The PDK used here is ASAP7 with modified .lib files: the timing, capacitance and power values were changed, while the .lef, .gds and wire RC files are unchanged. All results below are for the modified .lib, and differ from what the original PDK gives.

--- config.mk ---
export PLATFORM = asap7
export DESIGN_NAME = mem_access_stage_flat
export DESIGN_NICKNAME = d
export VERILOG_FILES = /design/src/rtl/mem_access_stage_if.sv /design/src/rtl/mem_access_stage.sv /design/src/flat_wrapper.sv
export SDC_FILE = /design/constraint.sdc
export NUM_CORES = 1
export LEC_CHECK = 0
export BC_NLDM_LIB_FILES = /design/modified/asap7sc7p5t_AO_RVT_FF_nldm_211120.lib /design/modified/asap7sc7p5t_INVBUF_RVT_FF_nldm_220122.lib /design/modified/asap7sc7p5t_OA_RVT_FF_nldm_211120.lib /design/modified/asap7sc7p5t_SIMPLE_RVT_FF_nldm_211120.lib /design/modified/asap7sc7p5t_SEQ_RVT_FF_nldm_220123.lib
export BUFFER_PORTS_ARGS = -buffer_cell BUFx2_ASAP7_75t_R
export CORE_MARGIN = 1.2
export CORE_UTILIZATION = 45
export CORNER = BC
export CTS_CLUSTER_DIAMETER = 40
export DETAILED_ROUTE_END_ITERATION = 16
export PLACE_DENSITY = 0.79
export SLEW_MARGIN = 5
export SYNTH_ARGS = -nofsm -noshare
export SYNTH_HDL_FRONTEND = slang
export SYNTH_SLANG_ARGS = --single-unit
--- constraint.sdc ---
# times in ps, capacitances in fF
create_clock -name clk -period 370 [get_ports clk]
set_input_delay 55.5 -clock clk [delete_from_list [all_inputs] [get_ports clk]]
set_output_delay 55.5 -clock clk [all_outputs]
set_load 2 [all_outputs]
--- src/rtl/mem_access_stage_if.sv ---
// Data-memory req/ack port between the memory-access stage and the data memory.
// The stage is the master; the memory (or its bus adapter) is the slave.
interface mem_access_stage_if;
    logic        mem_req;
    logic        mem_we;
    logic [31:0] mem_addr;
    logic [3:0]  mem_sel;
    logic [31:0] mem_wdata;
    logic [31:0] mem_rdata;
    logic        mem_ack;

    modport master (
        output mem_req,
        output mem_we,
        output mem_addr,
        output mem_sel,
        output mem_wdata,
        input  mem_rdata,
        input  mem_ack
    );

    modport slave (
        input  mem_req,
        input  mem_we,
        input  mem_addr,
        input  mem_sel,
        input  mem_wdata,
        output mem_rdata,
        output mem_ack
    );
endinterface

--- src/rtl/mem_access_stage.sv ---
// Pipeline memory-access stage: load/store decode, byte/half/word lanes, LL/SC link bit,
// misalignment detection and the MEM/WB register, over a req/ack data-memory port.
module mem_access_stage (
    input  logic        clk,
    input  logic        reset,
    input  logic [7:0]  aluop_MEM,
    input  logic [31:0] mem_address_MEM,
    input  logic [31:0] reg_operation2_value_MEM,
    input  logic        is_write_MEM,
    input  logic [4:0]  write_regAddress_MEM,
    input  logic [31:0] write_regValue_MEM,
    input  logic        ll_clear,
    mem_access_stage_if.master dmem,
    output logic        stall_req,
    output logic        wb_is_write,
    output logic [4:0]  wb_regAddress,
    output logic [31:0] wb_regValue,
    output logic        align_exc,
    output logic [31:0] bad_vaddr
);

    localparam logic [7:0] OpLb  = 8'hE0;
    localparam logic [7:0] OpLh  = 8'hE1;
    localparam logic [7:0] OpLw  = 8'hE3;
    localparam logic [7:0] OpLbu = 8'hE4;
    localparam logic [7:0] OpLhu = 8'hE5;
    localparam logic [7:0] OpSb  = 8'hE8;
    localparam logic [7:0] OpSh  = 8'hE9;
    localparam logic [7:0] OpSw  = 8'hEB;
    localparam logic [7:0] OpLl  = 8'hF0;
    localparam logic [7:0] OpSc  = 8'hF8;

    typedef enum logic [0:0] {StIdle, StWaitAck} state_e;

    state_e state_q;
    logic   llbit_q;

    logic is_load, is_store, is_byte, is_half, is_word, is_signed, is_ll, is_sc;
    logic misaligned, fault, sc_fail, access;
    logic [31:0] rdata_shift;
    logic [31:0] load_data;
    logic [15:0] half_lane;
    logic [7:0]  byte_lane;

    always_comb begin
        is_load   = 1'b0;
        is_store  = 1'b0;
        is_byte   = 1'b0;
        is_half   = 1'b0;
        is_word   = 1'b0;
        is_signed = 1'b0;
        is_ll     = 1'b0;
        is_sc     = 1'b0;
        case (aluop_MEM)
            OpLb:  begin is_load = 1'b1;  is_byte = 1'b1; is_signed = 1'b1; end
            OpLh:  begin is_load = 1'b1;  is_half = 1'b1; is_signed = 1'b1; end
            OpLw:  begin is_load = 1'b1;  is_word = 1'b1; end
            OpLbu: begin is_load = 1'b1;  is_byte = 1'b1; end
            OpLhu: begin is_load = 1'b1;  is_half = 1'b1; end
            OpSb:  begin is_store = 1'b1; is_byte = 1'b1; end
            OpSh:  begin is_store = 1'b1; is_half = 1'b1; end
            OpSw:  begin is_store = 1'b1; is_word = 1'b1; end
            OpLl:  begin is_load = 1'b1;  is_word = 1'b1; is_ll = 1'b1; end
            OpSc:  begin is_store = 1'b1; is_word = 1'b1; is_sc = 1'b1; end
            default: ;
        endcase
    end

    // A misaligned SC faults even when its link bit is already lost.
    assign misaligned = (is_half & mem_address_MEM[0]) | (is_word & (|mem_address_MEM[1:0]));
    assign fault      = (is_load | is_store) & misaligned;
    assign sc_fail    = is_sc & ~llbit_q & ~misaligned;
    assign access     = (is_load | is_store) & ~misaligned & ~sc_fail;

    // The EX/MEM op register is unreset, so the request must be masked during reset.
    assign dmem.mem_req  = access & ~reset;
    assign dmem.mem_we   = access & ~reset & is_store;
    assign stall_req     = access & ~reset & ~dmem.mem_ack;
    assign dmem.mem_addr = {mem_address_MEM[31:2], 2'b00};

    always_comb begin
        dmem.mem_sel   = 4'b1111;
        dmem.mem_wdata = reg_operation2_value_MEM;
        if (is_store && is_byte) begin
            dmem.mem_sel   = 4'b0001 << mem_address_MEM[1:0];
            dmem.mem_wdata = {4{reg_operation2_value_MEM[7:0]}};
        end else if (is_store && is_half) begin
            dmem.mem_sel   = mem_address_MEM[1] ? 4'b1100 : 4'b0011;
            dmem.mem_wdata = {2{reg_operation2_value_MEM[15:0]}};
        end
    end

    always_comb begin
        rdata_shift = dmem.mem_rdata >> {mem_address_MEM[1:0], 3'b000};
        byte_lane   = rdata_shift[7:0];
        half_lane   = mem_address_MEM[1] ? dmem.mem_rdata[31:16] : dmem.mem_rdata[15:0];
        load_data   = dmem.mem_rdata;
        if (is_byte) begin
            load_data = {{24{is_signed & byte_lane[7]}}, byte_lane};
        end else if (is_half) begin
            load_data = {{16{is_signed & half_lane[15]}}, half_lane};
        end
    end

    always_ff @(posedge clk) begin
        if (reset) begin
            state_q       <= StIdle;
            llbit_q       <= 1'b0;
            wb_is_write   <= 1'b0;
            wb_regAddress <= 5'd0;
            wb_regValue   <= 32'd0;
            align_exc     <= 1'b0;
            bad_vaddr     <= 32'd0;
        end else begin
            unique case (state_q)
                StIdle:    if (access && !dmem.mem_ack) state_q <= StWaitAck;
                StWaitAck: if (!access || dmem.mem_ack) state_q <= StIdle;
            endcase

            align_exc <= 1'b0;
            if (fault) begin
                align_exc   <= 1'b1;
                bad_vaddr   <= mem_address_MEM;
                wb_is_write <= 1'b0;
            end else if (access) begin
                if (!dmem.mem_ack) begin
                    wb_is_write <= 1'b0;
                end else if (is_load) begin
                    wb_is_write   <= is_write_MEM;
                    wb_regAddress <= write_regAddress_MEM;
                    wb_regValue   <= load_data;
                end else if (is_sc) begin
                    wb_is_write   <= is_write_MEM;
                    wb_regAddress <= write_regAddress_MEM;
                    wb_regValue   <= 32'd1;
                end else begin
                    wb_is_write <= 1'b0;
                end
            end else if (sc_fail) begin
                wb_is_write   <= is_write_MEM;
                wb_regAddress <= write_regAddress_MEM;
                wb_regValue   <= 32'd0;
            end else begin
                wb_is_write   <= is_write_MEM;
                wb_regAddress <= write_regAddress_MEM;
                wb_regValue   <= write_regValue_MEM;
            end

            if (ll_clear) begin
                llbit_q <= 1'b0;
            end else if (access && dmem.mem_ack && is_ll) begin
                llbit_q <= 1'b1;
            end else if (access && dmem.mem_ack && is_sc) begin
                llbit_q <= 1'b0;
            end
        end
    end

endmodule
--- src/flat_wrapper.sv ---
// flat-port wrapper written by rule: the top's interface ports become plain ports
module mem_access_stage_flat 
  (clk, reset, aluop_MEM, mem_address_MEM, reg_operation2_value_MEM, is_write_MEM, write_regAddress_MEM, write_regValue_MEM, ll_clear, stall_req, wb_is_write, wb_regAddress, wb_regValue, align_exc, bad_vaddr, dmem_mem_req, dmem_mem_we, dmem_mem_addr, dmem_mem_sel, dmem_mem_wdata, dmem_mem_rdata, dmem_mem_ack);
  mem_access_stage_if dmem_i ();
  input  logic clk;
  input  logic reset;
  input  logic [7:0] aluop_MEM;
  input  logic [31:0] mem_address_MEM;
  input  logic [31:0] reg_operation2_value_MEM;
  input  logic is_write_MEM;
  input  logic [4:0] write_regAddress_MEM;
  input  logic [31:0] write_regValue_MEM;
  input  logic ll_clear;
  output logic stall_req;
  output logic wb_is_write;
  output logic [4:0] wb_regAddress;
  output logic [31:0] wb_regValue;
  output logic align_exc;
  output logic [31:0] bad_vaddr;
  output wire logic [$bits(dmem_i.mem_req)-1:0] dmem_mem_req;
  output wire logic [$bits(dmem_i.mem_we)-1:0] dmem_mem_we;
  output wire logic [$bits(dmem_i.mem_addr)-1:0] dmem_mem_addr;
  output wire logic [$bits(dmem_i.mem_sel)-1:0] dmem_mem_sel;
  output wire logic [$bits(dmem_i.mem_wdata)-1:0] dmem_mem_wdata;
  input wire logic [$bits(dmem_i.mem_rdata)-1:0] dmem_mem_rdata;
  input wire logic [$bits(dmem_i.mem_ack)-1:0] dmem_mem_ack;
  assign dmem_mem_req = dmem_i.mem_req;
  assign dmem_mem_we = dmem_i.mem_we;
  assign dmem_mem_addr = dmem_i.mem_addr;
  assign dmem_mem_sel = dmem_i.mem_sel;
  assign dmem_mem_wdata = dmem_i.mem_wdata;
  assign dmem_i.mem_rdata = dmem_mem_rdata;
  assign dmem_i.mem_ack = dmem_mem_ack;
  mem_access_stage u_core (.clk(clk), .reset(reset), .aluop_MEM(aluop_MEM), .mem_address_MEM(mem_address_MEM), .reg_operation2_value_MEM(reg_operation2_value_MEM), .is_write_MEM(is_write_MEM), .write_regAddress_MEM(write_regAddress_MEM), .write_regValue_MEM(write_regValue_MEM), .ll_clear(ll_clear), .dmem(dmem_i), .stall_req(stall_req), .wb_is_write(wb_is_write), .wb_regAddress(wb_regAddress), .wb_regValue(wb_regValue), .align_exc(align_exc), .bad_vaddr(bad_vaddr));
endmodule
--- asap7_excerpts/config.mk ---
# Some lines of asap7/config.mk
# The design's config.mk overrides what is set with ?=.
export DONT_USE_CELLS          = *x1p*_ASAP7* *xp*_ASAP7*
export DONT_USE_CELLS          += SDF* ICG*
export IO_PLACER_H             ?= M4
export IO_PLACER_V             ?= M5
export PLACE_DENSITY ?= 0.60
export MIN_ROUTING_LAYER       ?= M2
export MIN_CLK_ROUTING_LAYER   ?= M4
export MAX_ROUTING_LAYER       ?= M7
--- asap7_excerpts/tech.lef ---
# Some lines of asap7/lef/asap7_tech_1x_201209.lef
LAYER M2
  TYPE ROUTING ;
  DIRECTION HORIZONTAL ;
  WIDTH 0.018 ;
  PITCH 0.045 0.036 ;
END M2
LAYER M3
  TYPE ROUTING ;
  DIRECTION VERTICAL ;
  PITCH 0.036 ;
  WIDTH 0.018 ;
END M3
LAYER M4
  TYPE ROUTING ;
  DIRECTION HORIZONTAL ;
  PITCH 0.048 ;
  WIDTH 0.024 ;
END M4
LAYER M5
  TYPE ROUTING ;
  DIRECTION VERTICAL ;
  PITCH 0.048 ;
  WIDTH 0.024 ;
END M5
LAYER M6
  TYPE ROUTING ;
  DIRECTION HORIZONTAL ;
  PITCH 0.064 ;
  WIDTH 0.032 ;
END M6
LAYER M7
  TYPE ROUTING ;
  DIRECTION VERTICAL ;
  PITCH 0.064 ;
  WIDTH 0.032 ;
  TYPE ROUTING ;
  DIRECTION VERTICAL ;
END M7
# Some lines of asap7/lef/asap7sc7p5t_28_R_1x_220121a.lef
SITE asap7sc7p5t
  CLASS CORE ;
  SIZE 0.054 BY 0.270 ;
END asap7sc7p5t
--- asap7_excerpts/setRC.tcl ---
# Some lines of asap7/setRC.tcl
# kohm/um and fF/um, for estimates until the routed wires are extracted.
set_layer_rc -layer M2 -resistance 4.62311E-02 -capacitance 1.84542E-01
set_layer_rc -layer M3 -resistance 3.63251E-02 -capacitance 1.53955E-01
set_layer_rc -layer M4 -resistance 2.03083E-02 -capacitance 1.89434E-01
set_layer_rc -layer M5 -resistance 1.93005E-02 -capacitance 1.71593E-01
set_layer_rc -layer M6 -resistance 1.18619E-02 -capacitance 1.76146E-01
set_layer_rc -layer M7 -resistance 1.25311E-02 -capacitance 1.47030E-01
set_wire_rc -signal -resistance 3.23151E-02 -capacitance 1.73323E-01
set_wire_rc -clock -resistance 5.13971E-02 -capacitance 1.44549E-01
--- asap7_excerpts/modified/cells.lib ---
/* Modified .lib (not the original ASAP7 values) */
/* An excerpt, not the whole library; the values are the modified ones that the flow read. It holds,
   for a selection of cell families, the type with the most total area after synthesis of run 1.
   Some cells of the worst setup path after layout of run 1 are included. Some of that path's arcs
   have their delay table, with only the index points near the path's slews and loads. Further
   tables are examples, with their first few index points only. Units and nominal conditions, the
   same in each file, are given once. Other cells, attributes and tables are omitted. */
/* /design/modified/asap7sc7p5t_AO_RVT_FF_nldm_211120.lib (modified) */
library (asap7sc7p5t_AO_RVT_FF_nldm_211120) {
  delay_model : table_lookup;
  capacitive_load_unit (1,ff);
  leakage_power_unit : "1pW";
  time_unit : "1ps";
  voltage_unit : "1V";
  nom_voltage : 0.77;
  lu_table_template (delay_template_7x7_x1) {
    variable_1 : input_net_transition;
    variable_2 : total_output_net_capacitance;
  }
  power_lut_template (power_template_7x7_x1) {
    variable_1 : input_transition_time;
    variable_2 : total_output_net_capacitance;
  }
  cell (AO221x1_ASAP7_75t_R) {
    area : 0.1458;
    leakage_power () {
      value : 49.6858;
    }
    pin (Y) {
      direction : output;
      function : "(A1 * A2) + (B1 * B2) + (C)";
      max_capacitance : 46.08;
      timing () {
        related_pin : "A1";
        timing_sense : positive_unate;
        timing_type : combinational;
        cell_rise (delay_template_7x7_x1) {
          index_1 ("5, 10");
          index_2 ("0.72, 1.44");
          values ( \
            "13.5289, 15.265", \
            "14.4385, 16.177" \
          );
        }
      }
      internal_power () {
        related_pin : "C";
        when : "(!A1 * !A2 * !B1 * !B2)";
        rise_power (power_template_7x7_x1) {
          index_1 ("5, 10");
          index_2 ("0.72, 1.44, 2.88");
          values ( \
            "0.159796, 0.166197, 0.173309", \
            "0.155108, 0.16121, 0.166806" \
          );
        }
      }
    }
    pin (A1) {
      direction : input;
      capacitance : 0.650254;
      rise_capacitance : 0.640931;
      fall_capacitance : 0.650254;
    }
    pin (A2) {
      direction : input;
      capacitance : 0.607863;
      rise_capacitance : 0.604336;
      fall_capacitance : 0.607863;
    }
    pin (B1) {
      direction : input;
      capacitance : 0.707339;
      rise_capacitance : 0.707322;
      fall_capacitance : 0.707339;
    }
    pin (B2) {
      direction : input;
      capacitance : 0.666607;
      rise_capacitance : 0.666607;
      fall_capacitance : 0.660314;
    }
    pin (C) {
      direction : input;
      capacitance : 0.662671;
      rise_capacitance : 0.653093;
      fall_capacitance : 0.662671;
    }
  }
}
/* /design/modified/asap7sc7p5t_INVBUF_RVT_FF_nldm_220122.lib (modified) */
library (asap7sc7p5t_INVBUF_RVT_FF_nldm_211120) {
  lu_table_template (delay_template_7x7_x1) {
    variable_1 : input_net_transition;
    variable_2 : total_output_net_capacitance;
  }
  cell (BUFx2_ASAP7_75t_R) {
    area : 0.0729;
    leakage_power () {
      value : 82.6297;
    }
    pin (Y) {
      direction : output;
      function : "A";
      max_capacitance : 92.16;
      timing () {
        related_pin : "A";
        timing_sense : positive_unate;
        timing_type : combinational;
        cell_fall (delay_template_7x7_x1) {
          index_1 ("5, 10");
          index_2 ("1.44, 2.88, 5.76, 11.52");
          values ( \
            "9.64447, 11.236, 13.9831, 18.9814", \
            "10.8238, 12.4165, 15.1425, 20.1393" \
          );
        }
      }
    }
    pin (A) {
      direction : input;
      capacitance : 0.663598;
      rise_capacitance : 0.663598;
      fall_capacitance : 0.663212;
    }
  }
  cell (INVx1_ASAP7_75t_R) {
    area : 0.04374;
    leakage_power () {
      value : 28.0499;
    }
    pin (Y) {
      direction : output;
      function : "!A";
      max_capacitance : 46.08;
      timing () {
        related_pin : "A";
        timing_sense : negative_unate;
        timing_type : combinational;
        cell_rise (delay_template_7x7_x1) {
          index_1 ("5, 10, 20");
          index_2 ("0.72, 1.44, 2.88");
          values ( \
            "4.7877, 6.60815, 10.1729", \
            "6.15016, 8.15834, 11.707", \
            "8.0783, 10.7458, 14.9491" \
          );
        }
      }
    }
    pin (A) {
      direction : input;
      capacitance : 0.929854;
      rise_capacitance : 0.929802;
      fall_capacitance : 0.929854;
    }
  }
}
/* /design/modified/asap7sc7p5t_OA_RVT_FF_nldm_211120.lib (modified) */
library (asap7sc7p5t_OA_RVT_FF_nldm_211120) {
  lu_table_template (delay_template_7x7_x1) {
    variable_1 : input_net_transition;
    variable_2 : total_output_net_capacitance;
  }
  power_lut_template (power_template_7x7_x1) {
    variable_1 : input_transition_time;
    variable_2 : total_output_net_capacitance;
  }
  cell (OA211x2_ASAP7_75t_R) {
    area : 0.11664;
    leakage_power () {
      value : 71.4155;
    }
    pin (Y) {
      direction : output;
      function : "(A1 * B * C) + (A2 * B * C)";
      max_capacitance : 92.16;
      timing () {
        related_pin : "A1";
        timing_sense : positive_unate;
        timing_type : combinational;
        cell_rise (delay_template_7x7_x1) {
          index_1 ("5, 10");
          index_2 ("1.44, 2.88");
          values ( \
            "11.809, 13.5685", \
            "12.675, 14.3762" \
          );
        }
      }
      internal_power () {
        related_pin : "C";
        when : "(!A1 * A2 * B)";
        rise_power (power_template_7x7_x1) {
          index_1 ("5, 10, 20");
          index_2 ("1.44, 2.88, 5.76");
          values ( \
            "0.367644, 0.377255, 0.392048", \
            "0.364235, 0.37352, 0.388441", \
            "0.360003, 0.367848, 0.372423" \
          );
        }
      }
    }
    pin (A1) {
      direction : input;
      capacitance : 0.735986;
      rise_capacitance : 0.729829;
      fall_capacitance : 0.735986;
    }
    pin (A2) {
      direction : input;
      capacitance : 0.77577;
      rise_capacitance : 0.775291;
      fall_capacitance : 0.77577;
    }
    pin (B) {
      direction : input;
      capacitance : 0.594343;
      rise_capacitance : 0.594343;
      fall_capacitance : 0.585196;
    }
    pin (C) {
      direction : input;
      capacitance : 0.608275;
      rise_capacitance : 0.608275;
      fall_capacitance : 0.597233;
    }
  }
}
/* /design/modified/asap7sc7p5t_SIMPLE_RVT_FF_nldm_211120.lib (modified) */
library (asap7sc7p5t_SIMPLE_RVT_FF_nldm_250407) {
  lu_table_template (delay_template_7x7) {
    variable_1 : input_net_transition;
    variable_2 : total_output_net_capacitance;
  }
  cell (AND2x2_ASAP7_75t_R) {
    area : 0.08748;
    pin (Y) {
      direction : output;
      function : "(A * B)";
      max_capacitance : 92.16;
      timing () {
        related_pin : "B";
        timing_sense : positive_unate;
        timing_type : combinational;
        cell_fall (delay_template_7x7) {
          index_1 ("5, 10, 20");
          index_2 ("1.44, 2.88");
          values ( \
            "8.77552, 10.1887", \
            "9.81005, 11.2234", \
            "11.8248, 13.2286" \
          );
        }
      }
    }
    pin (A) {
      direction : input;
      capacitance : 0.605114;
      rise_capacitance : 0.605114;
      fall_capacitance : 0.593033;
    }
    pin (B) {
      direction : input;
      capacitance : 0.617402;
      rise_capacitance : 0.616469;
      fall_capacitance : 0.617402;
    }
  }
  cell (AND3x1_ASAP7_75t_R) {
    area : 0.08748;
    cell_leakage_power : 54.1651;
    leakage_power () {
      value : 54.1651;
    }
    pin (Y) {
      direction : output;
      function : "(A * B * C)";
      max_capacitance : 46.08;
    }
    pin (A) {
      direction : input;
      capacitance : 0.699055;
      rise_capacitance : 0.698092;
      fall_capacitance : 0.699055;
    }
    pin (B) {
      direction : input;
      capacitance : 0.655318;
      rise_capacitance : 0.655318;
      fall_capacitance : 0.643365;
    }
    pin (C) {
      direction : input;
      capacitance : 0.690596;
      rise_capacitance : 0.690596;
      fall_capacitance : 0.677821;
    }
  }
  cell (NAND2x1_ASAP7_75t_R) {
    area : 0.08748;
    cell_leakage_power : 40.8928;
    leakage_power () {
      value : 40.8928;
    }
    pin (Y) {
      direction : output;
      function : "(!A) + (!B)";
      max_capacitance : 46.08;
      timing () {
        related_pin : "A";
        timing_sense : negative_unate;
        timing_type : combinational;
        cell_rise (delay_template_7x7) {
          index_1 ("10, 20");
          index_2 ("0.72, 1.44");
          values ( \
            "7.23336, 8.78431", \
            "9.46661, 11.312" \
          );
        }
      }
    }
    pin (A) {
      direction : input;
      capacitance : 1.2732;
      rise_capacitance : 1.2732;
      fall_capacitance : 1.23347;
    }
    pin (B) {
      direction : input;
      capacitance : 1.27505;
      rise_capacitance : 1.27315;
      fall_capacitance : 1.27505;
    }
  }
  cell (NOR2x1_ASAP7_75t_R) {
    area : 0.08748;
    cell_leakage_power : 29.8174;
    leakage_power () {
      value : 29.8174;
    }
    pin (Y) {
      direction : output;
      function : "(!A * !B)";
      max_capacitance : 46.08;
      timing () {
        related_pin : "B";
        timing_sense : negative_unate;
        timing_type : combinational;
        cell_fall (delay_template_7x7) {
          index_1 ("10, 20");
          index_2 ("1.44, 2.88");
          values ( \
            "7.71147, 10.6923", \
            "9.71253, 13.2688" \
          );
        }
      }
    }
    pin (A) {
      direction : input;
      capacitance : 1.05676;
      rise_capacitance : 1.02117;
      fall_capacitance : 1.05676;
    }
    pin (B) {
      direction : input;
      capacitance : 1.07106;
      rise_capacitance : 1.07106;
      fall_capacitance : 1.06916;
    }
  }
  cell (OR2x2_ASAP7_75t_R) {
    area : 0.08748;
    cell_leakage_power : 71.5553;
    leakage_power () {
      value : 71.5553;
    }
    pin (Y) {
      direction : output;
      function : "(A) + (B)";
      max_capacitance : 92.16;
    }
    pin (A) {
      direction : input;
      capacitance : 0.608566;
      rise_capacitance : 0.595202;
      fall_capacitance : 0.608566;
    }
    pin (B) {
      direction : input;
      capacitance : 0.606365;
      rise_capacitance : 0.606365;
      fall_capacitance : 0.605759;
    }
  }
  cell (OR3x1_ASAP7_75t_R) {
    area : 0.08748;
    pin (Y) {
      direction : output;
      function : "(A) + (B) + (C)";
      max_capacitance : 46.08;
      timing () {
        related_pin : "C";
        timing_sense : positive_unate;
        timing_type : combinational;
        cell_rise (delay_template_7x7) {
          index_1 ("40, 80");
          index_2 ("0.72, 1.44, 2.88");
          values ( \
            "12.6384, 14.1483, 16.9539", \
            "15.342, 16.9037, 19.7247" \
          );
        }
      }
    }
    pin (A) {
      direction : input;
      capacitance : 0.692917;
      rise_capacitance : 0.692917;
      fall_capacitance : 0.691615;
    }
    pin (B) {
      direction : input;
      capacitance : 0.649978;
      rise_capacitance : 0.637548;
      fall_capacitance : 0.649978;
    }
    pin (C) {
      direction : input;
      capacitance : 0.685044;
      rise_capacitance : 0.671153;
      fall_capacitance : 0.685044;
    }
  }
  cell (TIELOx1_ASAP7_75t_R) {
    area : 0.04374;
    cell_leakage_power : 0.901114;
    leakage_power () {
      value : 0.901114;
    }
    pin (L) {
      direction : output;
      function : "0";
    }
  }
}
/* /design/modified/asap7sc7p5t_SEQ_RVT_FF_nldm_220123.lib (modified) */
library (asap7sc7p5t_SEQ_RVT_FF_nldm_220123) {
  lu_table_template (delay_template_7x7) {
    variable_1 : input_net_transition;
    variable_2 : total_output_net_capacitance;
  }
  power_lut_template (passive_power_template_7x1) {
    variable_1 : input_transition_time;
  }
  cell (DFFHQNx1_ASAP7_75t_R) {
    area : 0.2916;
    leakage_power () {
      value : 79.8699;
    }
    pin (QN) {
      direction : output;
      function : "IQN";
      max_capacitance : 46.08;
      timing () {
        related_pin : "CLK";
        timing_sense : non_unate;
        timing_type : rising_edge;
        cell_rise (delay_template_7x7) {
          index_1 ("5, 10");
          index_2 ("0.72, 1.44, 2.88");
          values ( \
            "17.8901, 19.6557, 22.5424", \
            "18.7237, 20.4682, 23.3583" \
          );
        }
      }
    }
    pin (CLK) {
      direction : input;
      capacitance : 0.652512;
      rise_capacitance : 0.646811;
      fall_capacitance : 0.652512;
      internal_power () {
        when : "(!D * !QN)";
        fall_power (passive_power_template_7x1) {
          index_1 ("5, 10");
          values ( \
            "0.781034, 0.774729" \
          );
        }
      }
    }
    pin (D) {
      direction : input;
      capacitance : 0.776687;
      rise_capacitance : 0.776687;
      fall_capacitance : 0.77407;
    }
    ff (IQN,IQNN) {
      clocked_on : "CLK";
      next_state : "!D";
    }
  }
}
Results with the modified .lib:
-- Use of the excerpt's cells after synthesis of run 1
- cells by type (cell ; number ; area of all instances (um^2)):
    DFFHQNx1 ; 72 ; 20.995
    AO221x1 ; 47 ; 6.853
    OA211x2 ; 48 ; 5.599
    BUFx2 ; 69 ; 5.030
    NAND2x1 ; 52 ; 4.549
    INVx1 ; 91 ; 3.980
    AND3x1 ; 38 ; 3.324
    OR2x2 ; 30 ; 2.624
    AND2x2 ; 28 ; 2.449
    NOR2x1 ; 5 ; 0.437
    OR3x1 ; 3 ; 0.262
    TIELOx1 ; 1 ; 0.044
    types not in the excerpt (24) ; 138 ; 15.178
    all cells ; 622 ; 71.325

-- Worst setup path after layout of run 1, arc by arc
Extracted parasitics: loads include the wires, and delays are computed at the effective capacitance, not at the whole load.
- path kind: input to output
- arrival at the input port: 55.5 ps
- arc by arc (cell ; timing arc ; edges ; wire delay to the input (ps) ; input slew (ps) ; load capacitance (fF) ; arc delay (ps) ; arrival at the output (ps)):
    BUFx2 ; A -> Y ; fall -> fall ; 0.0 ; 0.1 ; 8.42 ; 14.3 ; 69.8
    NAND2x1 ; A -> Y ; fall -> rise ; 1.7 ; 19.4 ; 0.64 ; 9.1 ; 80.6
    AND5x1 ; E -> Y ; rise -> rise ; 0.0 ; 9.3 ; 12.97 ; 37.7 ; 118.4
    AND2x2 ; B -> Y ; rise -> rise ; 1.2 ; 56.4 ; 2.46 ; 16.2 ; 135.8
    OA22x2 ; B1 -> Y ; rise -> rise ; 0.2 ; 8.0 ; 31.35 ; 25.6 ; 161.6
    OR3x1 ; C -> Y ; rise -> rise ; 5.7 ; 68.7 ; 2.06 ; 17.3 ; 184.6
    NOR2x1 ; B -> Y ; rise -> fall ; 0.1 ; 11.1 ; 2.39 ; 9.8 ; 194.5
    AND2x2 ; B -> Y ; fall -> fall ; 0.3 ; 14.8 ; 0.86 ; 10.2 ; 205.0
    BUFx2 ; A -> Y ; fall -> fall ; 0.1 ; 3.7 ; 2.23 ; 10.1 ; 215.2
- arrival: 215.4 ps
- data required time: 314.5 ps
- setup slack: 99.1 ps

Results with the modified .lib:
==> results of run 1 <==
state kept, by name (all words and copies together) (netlist names):
name and cells:
u_core.bad_vaddr 32, u_core.wb_regValue 32, u_core.wb_regAddress 5, u_core.align_exc 1, u_core.llbit_q 1, u_core.wb_is_write 1
path summary, 6_finish.rpt:
check,from,endpoint,slack [ps],cells after the start
max reg2reg,u_core.llbit_q,u_core.wb_regValue[17],206,6
min,u_core.wb_regValue[25],u_core.wb_regValue[25],27,2
max,aluop_MEM[3],stall_req,99,9
min reg2reg,u_core.wb_regValue[25],u_core.wb_regValue[25],27,2
stage by stage:
stage / instance area, um2 / instances / power [mW] / hold slack [ps] / utilization, %
2_1_floorplan: 71.37 / 623 / 0.4759 / 26.23 / -
3_3_place_gp: 88.19 / 917 / 0.5410 / 26.84 / 56.68
3_5_place_dp: 88.19 / 917 / 0.5417 / 26.77 / 56.68
4_1_cts: 89.68 / 933 / 0.7432 / 27.01 / 57.64
5_1_grt: 89.68 / 933 / 0.7599 / 26.48 / 57.64
6_report: 89.68 / 933 / 0.7398 / 26.93 / 57.64
synth_stat cells (2+ instances only):
cell,number,area (um2)
NOR2x1,5,0.4374
OAI22x1,2,0.2916
AO21x1,43,3.762
AND2x2,28,2.449
BUFx3,9,0.7873
AO22x1,6,0.7873
AO221x1,47,6.853
OA21x2,12,1.225
AOI211x1,2,0.3499
OAI21x1,3,0.3499
INVx1,91,3.980
OR2x2,30,2.624
AND5x1,2,0.2333
NAND2x1,52,4.549
BUFx4f,5,0.5832
AND3x2,18,1.837
AOI21x1,10,1.166
BUFx2,69,5.030
AND4x1,5,0.5103
AOI221x1,6,1.225
BUFx6f,5,0.7290
AND3x1,38,3.324
OA211x2,48,5.599
OR3x1,3,0.2624
DFFHQNx1,72,21.00
cells by family (layout without fill, tap and decap cells):
kind of cell	count (synthesis)	in the layout	synth area share [%]
and+or+nand+nor	186	186	23.88
DFF	72	72	29.44
buffers and inverters	181	399	15.76
AOI/OAI and AO/OA	182	182	30.87
other	1	2	0.06132
power by group:
group          switching, mW  leakage, nW  internal, mW
sequential           0.00950         6.18         0.326
combinational         0.0931         33.7         0.103
clock                  0.139         1.00        0.0684
area by class of cell:
type	count	share of cell area [%]
multi-input combinational	368	43.54
tie	2	0.09755
inverter	93	4.585
clock buffer	10	1.106
tap	92	2.991
timing repair buffer	290	23.72
clock inverter	6	0.5528
sequential	72	23.41
placed cells by master, fill, tap and decap left out, drive strengths merged:
master / Yosys / layout
AOI221: 6 / 6
AO22: 6 / 6
AND5: 3 / 3
OR5: 1 / 1
NOR2: 5 / 5
AND2: 28 / 28
AOI21: 10 / 10
INV: 93 / 99
OR3: 3 / 3
OA22: 1 / 1
AO221: 47 / 47
AND4: 6 / 6
OAI21: 3 / 3
OAI22: 2 / 2
OR4: 1 / 1
AO21: 43 / 43
TIELO: 1 / 2
AO33: 1 / 1
AND3: 56 / 56
NAND2: 52 / 52
OA21: 12 / 12
BUF: 88 / 300
OA211: 48 / 48
AOI211: 2 / 2
AO32: 1 / 1
DFFHQN: 72 / 72
OR2: 31 / 31
worst max-delay path, stage by stage:
cell and delay [ps]:
BUFx2 14, NAND2x1 9, AND5x1 38, AND2x2 16, OA22x2 26, OR3x1 17
NOR2x1 10, AND2x2 10, BUFx2 10
metal layers:
metal	vias to the layer above	track usage, %	part of all wire [%]
M5	0	6.843	9.9
M4	193	5.380	13
M1	2550	-	-
M2	3331	21.92	34
M7	-	0	0
M6	0	0	0
M3	558	18.54	43
==> impl_metrics.py, run 1 <==
metrics = {
    "outcome": {
        "status": "finished clean",
    },
    "synthesis": {
        "async_reset_ff_share_pct": 0,
        "syn_inst": 622,
        "synth_flop_cell": "DFFHQNx1",
        "synth_seq_cells": 72,
        "synth_seq_area_share_pct": 29.44,
        "syn_area_um2": 71.33,
        "synth.avg_cell_area_um2": 0.1147,
        "yosysUniqueCellTypes": 36,
        "yosysWarnings": 1,
    },
    "global_route": {
        "grt_pass1_vias": 6122,
        "grt_max_degree": 75,
        "grt_overflow": 0,
        "grt_pass1_wl_um": 3054,
        "track_usage_pct": 10.62,
    },
    "layout": {
        "area_growth_pct": 25.74,
        "ff_latch_area_um2": 21.00,
        "diodes": 0,
        "multi_input_area_um2": 39.05,
        "fin_nets": 982,
        "filler_cell_count": 891,
        "drive_above_1_share_pct": 53.39,
    },
    "die": {
        "dieArea_um2": 224.7,
        "start_util_pct": 45.84,
        "num_io_pins": 288,
        "die_x_um": 14.99,
        "die_y_um": 14.99,
        "core_um2": 155.6,
        "rows": 46,
    },
    "placement": {
        "place.gp.congestion": 0.5746,
        "numPortBuffers": 285,
        "place_worst_setup_slack_ps": 93.91,
        "post-dp-hpwl_um": 1577,
    },
    "timing": {
        "max_freq_mhz": 3692,
        "min_period_ps": 270.9,
        "slew_headroom_pct": 48.42,
        "finalCritPeriodShare_pct": 73.21,
        "skew_ps": 1.408,
        "finalSetupTns_ps": 0,
        "hold_viol_final": 0,
        "rsz0062_at_grt": "false",
        "worst_slack_ps": 99.14,
        "setup_viol": 0,
        "worst_slew_pin_slew_ps": 165.0,
        "slew_violations": 0,
    },
    "worst_setup_path": {
        "worst-endpoint-required_ps": 315,
        "setup.worst_path.start_class": "primary input",
        "worstPathMaxFanout": 33,
        "critPathArrivalTime_ps": 215,
        "endpoint_kind": "primary output",
        "path_class": "in -> out",
    },
    "clock_tree": {
        "h-tree-depth": 3,
        "numCtsBuffers": 9,
        "root_buffer": "BUFx4",
        "clk_transition_reported_paths_ps": 15,
        "ctsHoldBuffers": 0,
        "cts.sinks": 72,
        "clockBufferDepth": 2,
        "post_cts_resized": 0,
        "insertion_delay_ps": 35,
        "postCtsSetupRepairBufs": 0,
        "cts_tree": "built",
    },
    "route": {
        "m3_length_um": 877,
        "vias": 6632,
        "wl_m2_um": 687,
        "via_per_inst": 7.108,
        "drtAntennaViolNets": 0,
        "routed_wl_um": 2037,
        "drc": 0,
        "drt_iter0_markers": 230,
        "route.m4.wl_um": 269,
        "wire_per_inst_um": 2.183,
        "drt_first_pass_iters": 4,
    },
    "power_and_ir_drop": {
        "pwr_density_cell_mw_per_mm2": 8249,
        "ir_drop_v": 0.002196,
        "p_leak_nw": 40.86,
    },
    "hold_path": {
        "hold_path.class": "reg -> reg",
    },
    "job": {
        "drv_cap": 0,
    },
}
(Power assumes the default switching activity.)
==> run 2, diff against run 1 <==
--- a/config.mk
+++ b/config.mk
@@ -8,7 +8,7 @@
 export BC_NLDM_LIB_FILES = /design/modified/asap7sc7p5t_AO_RVT_FF_nldm_211120.lib /design/modified/asap7sc7p5t_INVBUF_RVT_FF_nldm_220122.lib /design/modified/asap7sc7p5t_OA_RVT_FF_nldm_211120.lib /design/modified/asap7sc7p5t_SIMPLE_RVT_FF_nldm_211120.lib /design/modified/asap7sc7p5t_SEQ_RVT_FF_nldm_220123.lib
 export BUFFER_PORTS_ARGS = -buffer_cell BUFx2_ASAP7_75t_R
 export CORE_MARGIN = 1.2
-export CORE_UTILIZATION = 45
+export CORE_UTILIZATION = 43
 export CORNER = BC
 export CTS_CLUSTER_DIAMETER = 40
 export DETAILED_ROUTE_END_ITERATION = 16
==> constraint.sdc (replaced) <==
# times in ps, capacitances in fF
create_clock -name clk -period 220 [get_ports clk]
set_input_delay 33 -clock clk [delete_from_list [all_inputs] [get_ports clk]]
set_output_delay 33 -clock clk [all_outputs]
set_load 2 [all_outputs]
Results with the modified .lib:
==> run 2 against run 1 <==
  * Clock power increased by 59%
  * Sequential share of layout area decreased by 0.20 points
  * Combinational power increased by 68%
==> impl_metrics.py, run 2 (same netlist as run 1, synthesis figures left out) <==
metrics = {
    "route": {
        "via_per_inst": 7.041,
        "m3_length_um": 895,
        "routed_wl_um": 2061,
        "route.m4.wl_um": 244,
        "wl_m2_um": 705,
        "drc": 0,
        "drt_first_pass_iters": 4,
        "vias": 6640,
        "drt_iter0_markers": 222,
        "wire_per_inst_um": 2.186,
        "drtAntennaViolNets": 0,
    },
    "die": {
        "rows": 47,
        "dieArea_um2": 233.4,
        "die_x_um": 15.28,
        "start_util_pct": 43.92,
        "core_um2": 162.4,
        "die_y_um": 15.28,
        "num_io_pins": 288,
    },
    "layout": {
        "final_core_util_pct": 55.69,
        "final_cell_mix": "285 x BUFx2, 91 x INVx1, 72 x DFFHQNx1",
        "diodes": 0,
        "fin_nets": 991,
        "final_cell_area_um2": 90.44,
        "mostFrequentLayoutCell": "BUFx2",
        "multi_input_area_um2": 39.05,
        "top_regs": "u_core.bad_vaddr x32, u_core.wb_regValue x32, u_core.wb_regAddress x5",
        "area_growth_pct": 26.80,
        "drive_above_1_share_pct": 53.83,
        "ff_latch_area_um2": 21.00,
        "filler_cell_count": 928,
    },
    "clock_tree": {
        "post_cts_resized": 0,
        "root_buffer": "BUFx4",
        "cts_tree": "built",
        "h-tree-depth": 3,
        "ctsHoldBuffers": 0,
        "clk_transition_reported_paths_ps": 14,
        "postCtsSetupRepairBufs": 0,
        "cts.sinks": 72,
        "insertion_delay_ps": 36,
        "numCtsBuffers": 9,
        "clockBufferDepth": 2,
    },
    "worst_setup_path": {
        "worst-endpoint-required_ps": 187,
        "setup.worst_path.start_class": "primary input",
        "path_depth": 9,
        "crit_slowest_cell": "AND5x2",
        "reg2reg_from": "u_core.llbit_q",
        "r2r_cells": 6,
        "endpoint_kind": "primary output",
        "rrSetupSlack_ps": 93,
        "crit-reg2reg-capture": "u_core.wb_regValue[7]",
        "critPathArrivalTime_ps": 164,
        "worstPathMaxFanout": 12,
        "path_class": "in -> out",
        "cpPeakStageDelay_ps": 22,
        "timing.critical_path.buf_inv": 3,
        "crit_start": "aluop_MEM[0]",
        "crit_chain": "BUFx2, INVx3, AND5x2, NOR2x1, AO21x1, OR3x1, NOR2x1, AND4x1, BUFx2",
        "path_delay_family": "simple AND/OR/NAND/NOR gates",
    },
    "global_route": {
        "grt_pass1_vias": 6190,
        "grt_pass1_wl_um": 3079,
        "track_usage_pct": 10.41,
        "grt_overflow": 0,
        "grt_max_degree": 46,
    },
    "hold_path": {
        "hold_start": "is_write_MEM",
        "hold_path.class": "in -> reg",
        "holdPathEnd": "u_core.wb_is_write",
        "hold_depth": 2,
    },
    "placement": {
        "dpl-instance-area_um2": 89.04,
        "post-dp-hpwl_um": 1654,
        "place_worst_setup_slack_ps": 18.64,
        "place.gp.congestion": 0.5762,
        "numPortBuffers": 285,
    },
    "power_and_ir_drop": {
        "ir_drop_v": 0.003849,
        "pwr_density_cell_mw_per_mm2": 13540,
        "p_leak_nw": 41.64,
    },
    "timing": {
        "hold_viol_final": 0,
        "slew_violations": 0,
        "finalSetupTns_ps": 0,
        "skew_ps": 3.068,
        "hold_ws_ps": 6.115,
        "max_freq_mhz": 5073,
        "min_period_ps": 197.1,
        "setup_viol": 0,
        "slew_headroom_pct": 76.29,
        "worst_slew_pin_slew_ps": 75.88,
        "finalCritPeriodShare_pct": 89.61,
        "worst_slack_ps": 22.87,
        "rsz0062_at_grt": "false",
    },
    "outcome": {
        "status": "finished clean",
    },
    "job": {
        "drv_cap": 0,
    },
}
run 2: cell type report:
type | count | area share (%)
multi-input combinational | 368 | 43.17
clock inverter | 5 | 0.4030
timing repair buffer | 299 | 24.39
tap | 94 | 3.031
tie | 2 | 0.09673
inverter | 93 | 4.546
sequential | 72 | 23.21
clock buffer | 10 | 1.145
run 2: per-stage QoR:
step	instances	power (mW)
6_report	943	1.225
5_1_grt	943	1.258
4_1_cts	943	1.230
3_5_place_dp	928	0.9124
3_3_place_gp	928	0.9114
2_1_floorplan	623	0.8003
run 2: routing by layer:
layer	vias up	part of all wire, %	GRT usage (%)
M2	3350	34	21.74
M7	-	0	0
M1	2567	-	-
M4	206	12	4.723
M3	517	43	19.01
M5	0	10	5.908
M6	0	0	0
run 2: report_power, final:
| part | switching [mW] | leakage (nW) | internal, mW |
|---|---|---|---|
| sequential | 0.0160 | 6.18 | 0.549 |
| combinational | 0.156 | 34.5 | 0.173 |
| clock | 0.219 | 0.944 | 0.111 |
run 2: how the worst max path moves through the flow:
stage                                   to  slack [ps]
global placement    u_core.wb_regValue[16]          20
global route                   dmem_mem_we          18
floorplan                      dmem_mem_we          48
finish                         dmem_mem_we          23
detailed placement  u_core.wb_regValue[20]          19
CTS                            dmem_mem_we          23
run 2: worst reg2reg max path: cells and delay by family (launching register included):
family	cells	stage delay [ps]
DFF	1	24
and+or+nand+nor	3	53
buffers and inverters	1	26
AOI/OAI and AO/OA	2	19
==> run 3, diff against run 2 <==
--- a/config.mk
+++ b/config.mk
@@ -8,7 +8,7 @@
 export BC_NLDM_LIB_FILES = /design/modified/asap7sc7p5t_AO_RVT_FF_nldm_211120.lib /design/modified/asap7sc7p5t_INVBUF_RVT_FF_nldm_220122.lib /design/modified/asap7sc7p5t_OA_RVT_FF_nldm_211120.lib /design/modified/asap7sc7p5t_SIMPLE_RVT_FF_nldm_211120.lib /design/modified/asap7sc7p5t_SEQ_RVT_FF_nldm_220123.lib
 export BUFFER_PORTS_ARGS = -buffer_cell BUFx2_ASAP7_75t_R
 export CORE_MARGIN = 1.2
-export CORE_UTILIZATION = 43
+export CORE_UTILIZATION = 45
 export CORNER = BC
 export CTS_CLUSTER_DIAMETER = 40
 export DETAILED_ROUTE_END_ITERATION = 16
==> constraint.sdc (replaced) <==
# times in ps, capacitances in fF
create_clock -name clk -period 189 [get_ports clk]
set_input_delay 28.35 -clock clk [delete_from_list [all_inputs] [get_ports clk]]
set_output_delay 28.35 -clock clk [all_outputs]
set_load 2 [all_outputs]
Results with the modified .lib:
==> run 3 against run 2 <==
  * Clock skew is 1.2 ps lower
  * Via count is 0.26% lower
  * Non-clock buffer count is 10 higher
  * Setup slack worse by 15 ps
  * Clock power is 57% higher
  * Utilization is 3.6 points higher
  * Critical path depth stayed put
  * Critical path type unchanged
  * Largest power group unchanged
  * Highest routed layer unchanged
==> impl_metrics.py, run 3 (same netlist as run 1, synthesis figures left out) <==
metrics = {
    "outcome": {
        "status": "finished clean",
    },
    "worst_setup_path": {
        "reg2reg_from": "u_core.llbit_q",
        "setup.worst_path.end": "dmem_mem_we",
        "cpPeakStageDelay_ps": 19,
        "crit-reg2reg-capture": "u_core.wb_regValue[24]",
        "r2r_cells": 6,
        "setup.worst_path.start_class": "primary input",
        "worstPathMaxFanout": 7,
        "timing.critical_path.buf_inv": 3,
        "crit_start": "aluop_MEM[1]",
        "path_delay_family": "simple AND/OR/NAND/NOR gates",
        "endpoint_kind": "primary output",
        "crit_slowest_cell": "AND5x2",
        "critPathArrivalTime_ps": 152,
        "worst-endpoint-required_ps": 161,
        "crit_chain": "BUFx2, INVx1, AND5x2, OA211x2, OA22x2, OR3x1, NOR2x1, AND4x1, BUFx2",
        "path_class": "in -> out",
        "rrSetupSlack_ps": 72,
        "crit_top_cell": "BUFx2",
        "path_depth": 9,
    },
    "route": {
        "m3_length_um": 870,
        "drt_iter0_markers": 209,
        "route.m4.wl_um": 252,
        "via_per_inst": 6.957,
        "routed_wl_um": 2000,
        "vias": 6623,
        "drc": 0,
        "drt_first_pass_iters": 4,
        "drtAntennaViolNets": 0,
        "wire_per_inst_um": 2.101,
        "wl_m2_um": 702,
    },
    "global_route": {
        "track_usage_pct": 10.56,
        "grt_pass1_wl_um": 3056,
        "grt_overflow": 0,
        "grt_pass1_vias": 6233,
        "grt_max_degree": 49,
    },
    "die": {
        "dieArea_um2": 224.7,
        "die_y_um": 14.99,
        "num_io_pins": 288,
        "core_um2": 155.6,
        "rows": 46,
        "die_x_um": 14.99,
        "start_util_pct": 45.84,
    },
    "layout": {
        "final_core_util_pct": 59.29,
        "drive_above_1_share_pct": 54.42,
        "final_cell_mix": "286 x BUFx2, 91 x INVx1, 72 x DFFHQNx1",
        "mostFrequentLayoutCell": "BUFx2",
        "ff_latch_area_um2": 21.00,
        "filler_cell_count": 908,
        "area_growth_pct": 29.33,
        "multi_input_area_um2": 39.05,
        "diodes": 0,
        "fin_nets": 1001,
        "top_regs": "u_core.bad_vaddr x32, u_core.wb_regValue x32, u_core.wb_regAddress x5",
    },
    "power_and_ir_drop": {
        "ir_drop_v": 0.004721,
        "netSwitchingPower_uw": 469.8,
        "p_int_mw": 1.095,
        "pwr-share-seq_pct": 42.0,
        "p_total_mw": 1.564,
        "swShare_pct": 30.03,
        "p_leak_nw": 43.63,
        "pwr_density_cell_mw_per_mm2": 16960,
        "p_clk_share_pct": 33.2,
        "power_frac_comb_pct": 24.8,
    },
    "timing": {
        "worst_slew_pin_slew_ps": 100.8,
        "min_period_ps": 180.8,
        "rsz0062_at_grt": "false",
        "finalCritPeriodShare_pct": 95.65,
        "slew_headroom_pct": 68.50,
        "hold_viol_final": 0,
        "setup_viol": 0,
        "finalSetupTns_ps": 0,
        "max_freq_mhz": 5532,
        "slew_violations": 0,
        "skew_ps": 1.896,
    },
    "clock_tree": {
        "ctsHoldBuffers": 0,
        "post_cts_resized": 0,
        "h-tree-depth": 3,
        "postCtsSetupRepairBufs": 0,
        "clockBufferDepth": 2,
        "clk_transition_reported_paths_ps": 15,
        "root_buffer": "BUFx4",
        "numCtsBuffers": 9,
        "insertion_delay_ps": 35,
        "cts_tree": "built",
        "cts.sinks": 72,
    },
    "placement": {
        "numPortBuffers": 285,
        "post-dp-hpwl_um": 1605,
        "place.gp.congestion": 0.5729,
    },
    "job": {
        "drv_cap": 0,
    },
    "hold_path": {
        "hold_path.class": "in -> reg",
    },
}
run 3: layer usage:
layer	vias to the layer above	share of wire, %	GRT usage (%)
M7	-	0	0
M6	0	0	0
M5	0	8.8	5.718
M4	189	13	5.240
M3	531	44	19.25
M2	3315	35	21.85
M1	2588	-	-
run 3: how the worst min path moves through the flow:
stage / cells past startpoint / slack [ps] / end / from
2_1_floorplan: 2 / 26 / u_core.wb_regValue[2] / u_core.wb_regValue[2]
3_3_place_gp: 2 / 27 / u_core.wb_regValue[26] / u_core.wb_regValue[26]
3_5_place_dp: 2 / 27 / u_core.wb_regValue[31] / u_core.wb_regValue[31]
4_1_cts: 2 / 0.1 / u_core.wb_is_write / is_write_MEM
5_1_grt: 3 / 3 / u_core.llbit_q / ll_clear
6_report: 3 / 5 / u_core.llbit_q / ll_clear
run 3: power groups by stage:
| stage | logic [mW] | registers (mW) | clock network (mW) |
|---|---|---|---|
| after global placement | 0.387 | 0.677 | 0 |
| after CTS | 0.389 | 0.657 | 0.526 |
| final | 0.388 | 0.657 | 0.519 |
| after detailed placement | 0.388 | 0.677 | 0 |
| after global routing | 0.405 | 0.658 | 0.541 |
| after floorplan | 0.256 | 0.676 | 0 |
run 3: worst register-to-register path, delay by kind of cell, from the launching register on:
family	cells	stage delay [ps]
buffers and inverters	1	22
AOI/OAI and AO/OA	3	43
DFF	1	24
and+or+nand+nor	2	26
run 3: area by class of cell:
class                           instances  area share, %
Timing Repair Buffer                  309          25.04
Sequential cell                        72          22.76
Multi-Input combinational cell        368          42.33
Clock buffer                           12          2.070
Tap cell                               92          2.908
Clock inverter                          4         0.3477
Tie cell                                2        0.09483
Inverter                               93          4.457
run 3: through the flow:
stage | instances | hold slack (ps) | area, um2 | setup WS (ps)
floorplan | 623 | 26.23 | 71.37 | 26.34
global placement | 935 | 26.80 | 89.94 | 11.10
detailed placement | 935 | 26.81 | 89.94 | 9.622
CTS | 951 | 0.1478 | 92.17 | 9.718
global route | 952 | 2.545 | 92.25 | 5.503
finish | 952 | 4.776 | 92.25 | 8.217
